===== src/rtl/piso_pkg.sv =====
// Shared types and defaults for the piso_tx serial transmitter.
// The FSM state type and the default parameter values live here.
package piso_pkg;

   typedef enum logic {ST_IDLE, ST_SHIFT} state_t;

   localparam int   DEF_WIDTH      = 4;
   localparam logic DEF_IDLE_LEVEL = 1'b0;

endpackage


===== src/rtl/piso_tx_bit_tick_div.sv =====
// Tick counter for piso_tx: counts the clocks of one bit period.
// o_wrap flags the last clock of the period while enabled.
module bit_tick_div #(
   parameter int CLKS_PER_BIT = 1
) (
   input  logic i_clk,
   input  logic i_rst,
   input  logic i_en,
   input  logic i_clr,
   output logic o_wrap
);

   localparam int TW = (CLKS_PER_BIT > 1) ? $clog2(CLKS_PER_BIT) : 1;
   localparam logic [TW-1:0] LAST = TW'(CLKS_PER_BIT - 1);

   logic [TW-1:0] r_tick;

   // With CLKS_PER_BIT = 1 LAST is 0 and r_tick never leaves 0, so o_wrap == i_en.
   assign o_wrap = i_en && (r_tick == LAST);

   always_ff @(posedge i_clk or posedge i_rst) begin
      if (i_rst)
         r_tick <= '0;
      else if (i_clr || o_wrap)
         r_tick <= '0;
      else if (i_en)
         r_tick <= r_tick + 1'b1;
   end

endmodule


===== src/rtl/piso_tx.sv =====
// Parallel-in/serial-out transmitter with valid/ready intake, per-bit clock
// stretching and selectable bit order. A word can chain in the o_done cycle.
module piso_tx
   import piso_pkg::*;
#(
   parameter int   WIDTH        = DEF_WIDTH,
   parameter int   CLKS_PER_BIT = 1,
   parameter int   MSB_FIRST    = 0,
   parameter logic IDLE_LEVEL   = DEF_IDLE_LEVEL
) (
   input  logic             i_clk,
   input  logic             i_rst,
   input  logic [WIDTH-1:0] i_data,
   input  logic             i_valid,
   output logic             o_ready,
   output logic             o_sd,
   output logic             o_sv,
   output logic             o_done,
   output logic             o_busy
);

   localparam int BW = $clog2(WIDTH);

   generate
      if (WIDTH < 2 || CLKS_PER_BIT < 1) begin : g_bad_params
         $error("piso_tx: WIDTH must be >= 2 and CLKS_PER_BIT >= 1");
      end
   endgenerate

   state_t           r_state;
   logic [WIDTH-1:0] r_shreg;
   logic [BW-1:0]    r_bitcnt;
   logic             r_sd;
   logic             r_sv;
   logic             r_busy;

   logic             w_shifting;
   logic             w_wrap;
   logic             w_last;
   logic             w_done;
   logic             w_load;
   logic [WIDTH-1:0] w_next;

   function automatic logic first_bit(input logic [WIDTH-1:0] x);
      return (MSB_FIRST != 0) ? x[WIDTH-1] : x[0];
   endfunction

   function automatic logic [WIDTH-1:0] shift_word(input logic [WIDTH-1:0] x);
      return (MSB_FIRST != 0) ? {x[WIDTH-2:0], 1'b0} : {1'b0, x[WIDTH-1:1]};
   endfunction

   assign w_shifting = (r_state == ST_SHIFT);
   assign w_last     = (r_bitcnt == BW'(WIDTH - 1));
   assign w_done     = w_shifting && w_wrap && w_last;
   assign w_load     = i_valid && o_ready;
   assign w_next     = shift_word(r_shreg);

   assign o_ready = (r_state == ST_IDLE) || w_done;
   assign o_done  = w_done;
   assign o_sd    = r_sd;
   assign o_sv    = r_sv;
   assign o_busy  = r_busy;

   bit_tick_div #(
      .CLKS_PER_BIT (CLKS_PER_BIT)
   ) u_tick (
      .i_clk  (i_clk),
      .i_rst  (i_rst),
      .i_en   (w_shifting),
      .i_clr  (w_load),
      .o_wrap (w_wrap)
   );

   always_ff @(posedge i_clk or posedge i_rst) begin
      if (i_rst) begin
         r_state  <= ST_IDLE;
         r_shreg  <= '0;
         r_bitcnt <= '0;
         r_sd     <= IDLE_LEVEL;
         r_sv     <= 1'b0;
         r_busy   <= 1'b0;
      end else if (w_load) begin
         // Loading in the o_done cycle chains the next word with no gap.
         r_state  <= ST_SHIFT;
         r_shreg  <= i_data;
         r_bitcnt <= '0;
         r_sd     <= first_bit(i_data);
         r_sv     <= 1'b1;
         r_busy   <= 1'b1;
      end else if (w_shifting && w_wrap) begin
         if (w_last) begin
            r_state  <= ST_IDLE;
            r_shreg  <= '0;
            r_bitcnt <= '0;
            r_sd     <= IDLE_LEVEL;
            r_sv     <= 1'b0;
            r_busy   <= 1'b0;
         end else begin
            r_shreg  <= w_next;
            r_bitcnt <= r_bitcnt + 1'b1;
            r_sd     <= first_bit(w_next);
         end
      end
   end

endmodule


===== config.mk =====
export PLATFORM = ihp-sg13g2
export DESIGN_NAME = piso_tx
export DESIGN_NICKNAME = d
export VERILOG_FILES = /design/src/rtl/piso_pkg.sv /design/src/rtl/piso_tx_bit_tick_div.sv /design/src/rtl/piso_tx.sv
export SDC_FILE = /design/constraint.sdc
export NUM_CORES = 1
export LEC_CHECK = 0
export BUFFER_PORTS_ARGS = -buffer_cell sg13g2_buf_2
export CAP_MARGIN = 10
export CELL_PAD_IN_SITES_DETAIL_PLACEMENT = 1
export CELL_PAD_IN_SITES_GLOBAL_PLACEMENT = 1
export CORE_AREA = 22 22 85 88
export CTS_CLUSTER_SIZE = 6
export DETAILED_ROUTE_END_ITERATION = 7
export DIE_AREA = 0 0 107 110
export GPL_ROUTABILITY_DRIVEN = 0
export GPL_TIMING_DRIVEN = 1
export PLACE_DENSITY = 0.45
export SETUP_SLACK_MARGIN = 0.2
export SLEW_MARGIN = 20
export SYNTH_ARGS = -nofsm -noshare
export SYNTH_HDL_FRONTEND = slang
export SYNTH_SLANG_ARGS = --single-unit

===== constraint.sdc =====
create_clock -name i_clk -period 1.23 [get_ports i_clk]
set_clock_uncertainty 0.2 [all_clocks]
set_input_delay 0.246 -clock i_clk [delete_from_list [all_inputs] [get_ports i_clk]]
set_output_delay 0.246 -clock i_clk [all_outputs]
set_load 0.05 [all_outputs]

==> summary.txt, run 1 <==
DRT
----------------------------------------------------------------------------------
Routed wire length                                                         1.57 mm
Via count                                                                      336
ANT nets after route                                                             0
Initial DRC count                                                               16
Wire length on Metal2                                                       974 µm
DRC Markers                                                                      0
Via-per-instance ratio                                                        5.51
Length of routed Metal3 wiring                                              589 µm
Top metal layer carrying routed signals                                     Metal4
Detail Route Metal4 WL                                                        5 µm
Number of iterations in the first detailed-routing pass                          3
Average wire per cell in the routed design                                 25.7 µm

LAYOUT
----------------------------------------------------------------------------------
Filler Cells Inserted                                                          315
Share of post-route cells with drive strength above 1                        0.361
Commonest non-fill, non-tap cell in the layout                               buf_2
Highest-count cells in the layout ignoring fill and taps              buf_2, nand3_1, inv_1, buf_1
Area growth from synthesis to layout                                         29.8%
Final instance area                                                        909 µm²
Net count reported at finish                                                    70
Number of inserted diodes                                                        0

RUN STATUS
----------------------------------------------------------------------------------
Run status                                                            finished, final reports clean

JOB
----------------------------------------------------------------------------------
Number of max-cap violations                                                     0

FLOORPLAN
----------------------------------------------------------------------------------
Total number of placement rows                                                  17
Die height                                                                  110 µm
Number of top-level design ports                                                12
Die area                                                                0.0118 mm²
Starting density of the core                                                 0.173
Floorplan die width                                                         107 µm
Well tap count                                                                   0
Standard cell core area                                                0.00404 mm²

LOGIC SYNTHESIS
----------------------------------------------------------------------------------
Synth area leaders                                                    dfrbpq_1, nand3_1, a22oi_1, inv_1, a21oi_1
Mean post-synth cell area                                                 16.3 µm²
Synthesized instance count                                                      43
Synth warn                                                                       1
Post-Syn Area                                                              700 µm²
Number of synthesized register bits                                              8
Net count of the mapped netlist                                                 50
Synth top area share                                                         0.560
Yosys top cell by area                                                    dfrbpq_1
Number of unique standard cell types used by synthesis                          16
Share of the yosys chip area belonging to registers                          0.560

GLOBAL ROUTE
----------------------------------------------------------------------------------
Number of global-route vias before repair                                      394
Congestion Overflow GR                                                           0
First-pass GRT wire length                                                 2.47 mm
Combined global-route utilization of all metal layers                       0.0208
Maximum number of pins on one net before global-route repair                     9
Initial antenna violation count                                                  0

CLOCK TREE
----------------------------------------------------------------------------------
Clock tree from TritonCTS                                                    built
Clock root cell                                                              buf_2
Total number of H-tree levels                                                    1
Maximum root-to-sink buffer count                                                2
CTS Hold Buffers Added                                                           0
Num Clock Sinks                                                                  8
Later-pin clock latency in the skew report                                  150 ps
Clock-pin transition on the worst setup and hold timing paths                50 ps
Number of clock buffers inserted by TritonCTS                                    3

WORST SETUP PATH
----------------------------------------------------------------------------------
Critical path class                                                        reg2out
Cell with the largest stage delay on the worst path                       dfrbpq_2
Critical path's largest stage delay                                         200 ps
Critical path data required time                                            780 ps
Worst path arrival time                                                     700 ps
Family of cells with the greatest summed delay on the critical path     flip-flops
Sort of element at the start of the critical path                             flop
Number of buffer and inverter instances along the worst setup path               1
Crit-path cells                                                       nand2_2 -> o21ai_1 -> buf_4
Number of stages on the worst setup path                                         3
R2r worst-path depth                                                             6
Setup crit end kind                                                     output pin
CP max FO                                                                        2

MIN PATH
----------------------------------------------------------------------------------
Hold Path Depth                                                                  3
Hold Crit Class                                                             in2reg

TIMING
----------------------------------------------------------------------------------
Setup violations, final                                                          0
Achievable clock frequency                                               0.875 GHz
Share of the cycle needed by the critical path after routing                 0.929
Unrepaired setup endpoints after global routing                                yes
Count of final max-slew check failures                                           0
Total count of hold-check failures in the final report                           0
Worst Tran Pin Value                                                        238 ps
Worst max-slew margin expressed relative to the limit                        0.905
Total negative slack                                                          0 ps
Number of max-fanout violations in the final report                              0
Post-Route Hold Slack                                                      56.7 ps
Min cycle time layout                                                      1140 ps
Worst setup margin                                                         87.5 ps

POWER
----------------------------------------------------------------------------------
Power Dens Cells                                                       1230 mW/mm²
Worst VDD drop                                                             2.45 mV
Total Power                                                                1120 µW
Leakage dissipation                                                       0.194 µW

PLACEMENT
----------------------------------------------------------------------------------
Setup slack at placement                                                    120 ps
Port Buf Inserts                                                                11
Post-place instance area                                                   804 µm²

## logic make-up after synthesis
group	Yosys count	share of synthesized area
buffers and inverters	8	0.0674
XOR/XNOR	2	0.0415
AND/OR/NAND/NOR	14	0.174
AO/OA/AOI/OAI	11	0.158
flip-flops	8	0.560
## layer usage
metal	track usage	vias up
Metal1	-	187
Metal2	0.0551	147
Metal3	0.0306	2
Metal4	0	0
Metal5	0	-
## cell type report
type / count / area, µm² / share of cell area
sequential: 8 / 399 / 0.439
multi-input combinational: 27 / 269 / 0.295
timing repair buffer: 17 / 180 / 0.198
inverter: 6 / 34.5 / 0.0379
clock buffer: 3 / 27.2 / 0.0299
## metrics by stage
| stage | cells | utilization |
|---|---|---|
| floorplan | 43 | - |
| global placement | 53 | 0.199 |
| detailed placement | 53 | 0.199 |
| CTS | 59 | 0.215 |
| global route | 61 | 0.225 |
| finish | 61 | 0.225 |
## sequential cells by signal, summed over array words and instances, names as in the netlist
name	count
r_bitcnt	2
r_shreg	3
o_busy	1
u_tick.r_tick	1
o_sd	1
## cell usage after synthesis
cell type  n
a21o_1     1
a21oi_1    3
a22oi_1    4
and2_1     1
buf_1      2
dfrbpq_1   8
inv_1      6
nand2_1    3
nand2_2    1
nand3_1    6
nor2_1     1
nor2b_1    1
nor3_1     1
o21ai_1    3
xnor2_1    1
xor2_1     1
## worst paths after layout
path	slack [ps]	startpoint	endpoint
worst min register to register	100	r_shreg[3]	r_shreg[3]
worst max-delay path	90	r_bitcnt[0]	o_ready
worst max register to register	190	r_bitcnt[0]	r_shreg[1]
max in group asynchronous	520	i_rst	u_tick.r_tick
worst min-delay path	60	i_data[3]	r_shreg[3]
min in group asynchronous	290	i_rst	r_bitcnt[1]
## worst reg2reg max path: cells and delay by family (launching register included)
family / cells / stage delay [ps]
flip-flops: 1 / 200
buffers and inverters: 2 / 200
AND/OR/NAND/NOR: 2 / 140
AO/OA/AOI/OAI: 2 / 190
## report_power, final
group,total [µW],internal (µW),switching (µW)
logic,487,207,280
clock network,107,48.3,58.3
registers,524,490,34.2
total,1120,745,373
## timing repair
action,in CTS,in global routing
resized for setup,5,3
pin swaps,2,1
setup endpoints to repair,6,6
setup buffers,3,2
(Power assumes the default switching activity.)
==> inputs of run 2 (changes only) <==
--- a/config.mk
+++ b/config.mk
@@ -9,13 +9,13 @@
 export CAP_MARGIN = 10
 export CELL_PAD_IN_SITES_DETAIL_PLACEMENT = 1
 export CELL_PAD_IN_SITES_GLOBAL_PLACEMENT = 1
-export CORE_AREA = 22 22 85 88
+export CORE_AREA = 18 18 81 84
 export CTS_CLUSTER_SIZE = 6
 export DETAILED_ROUTE_END_ITERATION = 7
-export DIE_AREA = 0 0 107 110
+export DIE_AREA = 0 0 99 102
 export GPL_ROUTABILITY_DRIVEN = 0
 export GPL_TIMING_DRIVEN = 1
-export PLACE_DENSITY = 0.45
+export PLACE_DENSITY_LB_ADDON = 0.12
 export SETUP_SLACK_MARGIN = 0.2
 export SLEW_MARGIN = 20
 export SYNTH_ARGS = -nofsm -noshare
==> constraint.sdc (replaced) <==
create_clock -name i_clk -period 1.1 [get_ports i_clk]
set_clock_uncertainty 0.2 [all_clocks]
set_input_delay 0.22 -clock i_clk [delete_from_list [all_inputs] [get_ports i_clk]]
set_output_delay 0.22 -clock i_clk [all_outputs]
set_load 0.05 [all_outputs]
==> run 2 against run 1 <==
The flow now finishes with violations (negative setup slack). Utilization grew 5.5 points. Sequential power is 13% higher. Non-clock buffer count increased by 11.
==> summary.txt, run 2 (synthesized netlist as in run 1, its figures left out) <==
TIMING
----------------------------------------------------------------------------
Min cycle time layout                                                1130 ps
Total count of hold-check failures in the final report                     0   unchanged
Worst max-slew margin expressed relative to the limit                  0.908   +0.00229
Setup violations, final                                                    2   +2
Worst setup margin                                                  -26.1 ps   -114 ps
Worst Tran Pin Value                                                  232 ps   -5.74 ps
Total negative slack                                                -34.3 ps   -34.3 ps
Achievable clock frequency                                         0.888 GHz
Unrepaired setup endpoints after global routing                          yes
Share of the cycle needed by the critical path after routing            1.02
Number of max-fanout violations in the final report                        0   unchanged
Count of final max-slew check failures                                     0   unchanged

CLOCK TREE
----------------------------------------------------------------------------
Clock-pin transition on the worst setup and hold timing paths          60 ps   about the same
Number of clock buffers inserted by TritonCTS                              3   unchanged
Num Clock Sinks                                                            8   unchanged
Maximum root-to-sink buffer count                                          2   unchanged
Total number of H-tree levels                                              1   unchanged
CTS Hold Buffers Added                                                     0   unchanged
Clock root cell                                                        buf_2
Clock tree from TritonCTS                                              built
Later-pin clock latency in the skew report                            160 ps   about the same

MIN PATH
----------------------------------------------------------------------------
Hold Crit Class                                                       in2reg

DRT
----------------------------------------------------------------------------
Average wire per cell in the routed design                           22.0 µm   -14%
Via-per-instance ratio                                                  5.25   -4.7%
Via count                                                                383   +14%
Number of iterations in the first detailed-routing pass                    2   -1
Initial DRC count                                                         16   unchanged
DRC Markers                                                                0   unchanged
Routed wire length                                                   1.61 mm   +2.5%
ANT nets after route                                                       0   unchanged

WORST SETUP PATH
----------------------------------------------------------------------------
R2r worst-path depth                                                       6   unchanged
Capturing instance or port of the critical path                      o_ready
Setup crit end kind                                               output pin
Start of the worst register-to-register path                     r_bitcnt[0]
CP max FO                                                                  2   unchanged
Sort of element at the start of the critical path                       flop
Critical path data required time                                      680 ps   -100 ps
Cell with the largest stage delay on the worst path                 dfrbpq_2
Critical path origin                                             r_bitcnt[0]
Worst path arrival time                                               710 ps   about the same
Crit-path cells                                                 nand2_2 -> o21ai_1 -> buf_4
Reg2Reg Setup Slack                                                    40 ps   -150 ps
Critical path class                                                  reg2out
End of the worst register-to-register path                              o_sd
Critical path's largest stage delay                                   200 ps   about the same

RUN STATUS
----------------------------------------------------------------------------
Violated checks                                                 negative setup slack
Run status                                                      finished, violations left

FLOORPLAN
----------------------------------------------------------------------------
Floorplan die width                                                    99 µm   -7.5%
Total number of placement rows                                            17   unchanged
Number of top-level design ports                                          12   unchanged
Starting density of the core                                           0.175   +0.00133
Die height                                                            102 µm   -7.3%
Well tap count                                                             0   unchanged
Standard cell core area                                          0.00401 mm²   -0.76%
Die area                                                          0.0101 mm²   -14%

LAYOUT
----------------------------------------------------------------------------
Largest reg by FF count                                              r_shreg
Max reg flops                                                              3   unchanged
Registers with the most flip-flops                              r_shreg x3, r_bitcnt x2
Area growth from synthesis to layout                                   60.1%
Number of inserted diodes                                                  0   unchanged
Net count reported at finish                                              81   +16%
Highest-count cells in the layout ignoring fill and taps        buf_2, buf_1, nand3_1
Share of post-route cells with drive strength above 1                  0.452   +0.0914
Commonest non-fill, non-tap cell in the layout                         buf_2

JOB
----------------------------------------------------------------------------
Number of max-cap violations                                               0   unchanged

GLOBAL ROUTE
----------------------------------------------------------------------------
Number of global-route vias before repair                                444   +13%
First-pass GRT wire length                                           2.64 mm   +7.0%
Combined global-route utilization of all metal layers                 0.0247   +0.00396
Initial antenna violation count                                            0   unchanged
Maximum number of pins on one net before global-route repair               9   unchanged
Congestion Overflow GR                                                     0   unchanged

PLACEMENT
----------------------------------------------------------------------------
Setup slack at placement                                             71.0 ps   -48.7 ps
Post-DP HPWL                                                         1.24 mm
Port Buf Inserts                                                          11   unchanged

POWER
----------------------------------------------------------------------------
Total Power                                                          1470 µW   +31%
Power Dens Cells                                                 1310 mW/mm²   +6.2%
Leakage dissipation                                                 0.180 µW   -6.9%
Worst VDD drop                                                       7.55 mV   +210%

## run 2: worst min-delay path by stage
stage / depth (start not counted) / slack, ps / to / start
finish: 3 / 30 / r_shreg[3] / i_data[3]
floorplan: 2 / 70 / r_shreg[3] / r_shreg[3]
CTS: 3 / 20 / r_shreg[3] / i_data[3]
detailed placement: 2 / 90 / r_shreg[3] / r_shreg[3]
global placement: 2 / 90 / r_shreg[3] / r_shreg[3]
global route: 3 / 20 / r_shreg[3] / i_data[3]
## run 2: critical path, delay by kind of cell, from the launching register on
family / cells / cell delay, ps
buffers and inverters: 1 / 170
AND/OR/NAND/NOR: 1 / 50
AO/OA/AOI/OAI: 1 / 130
flip-flops: 1 / 200
## run 2: power by group
group | switching (µW) | internal (µW)
clock network | 67.9 | 64.2
logic | 347 | 395
registers | 40.7 | 551
total | 456 | 1010
## run 2: cell type report
cell class | instances | area [µm²]
sequential | 8 | 401
multi-input combinational | 27 | 278
inverter | 6 | 34.5
clock buffer | 4 | 34.5
fill | 304 | 2890
timing repair buffer | 28 | 374
## run 2: timing repair
item                       in CTS  in global routing
resized for setup              16                 11
pin swaps                       2                  1
setup endpoints to repair      11                 13
setup buffers                   6                  3
## run 2: routing by layer
layer	track usage	routed length, µm	up-vias
Metal3	0.0461	816	0
Metal2	0.0531	791	169
Metal4	0	0	0
Metal5	0	0	-
Metal1	-	-	214
## run 2: metrics by stage
step	instance area (µm²)	instances	utilization	hold WS, ps
2_1_floorplan	715	43	-	66.7
3_3_place_gp	856	60	0.214	85.6
3_5_place_dp	856	60	0.214	90.3
4_1_cts	1070	70	0.266	23.5
5_1_grt	1120	73	0.280	24.0
6_report	1120	73	0.280	28.8
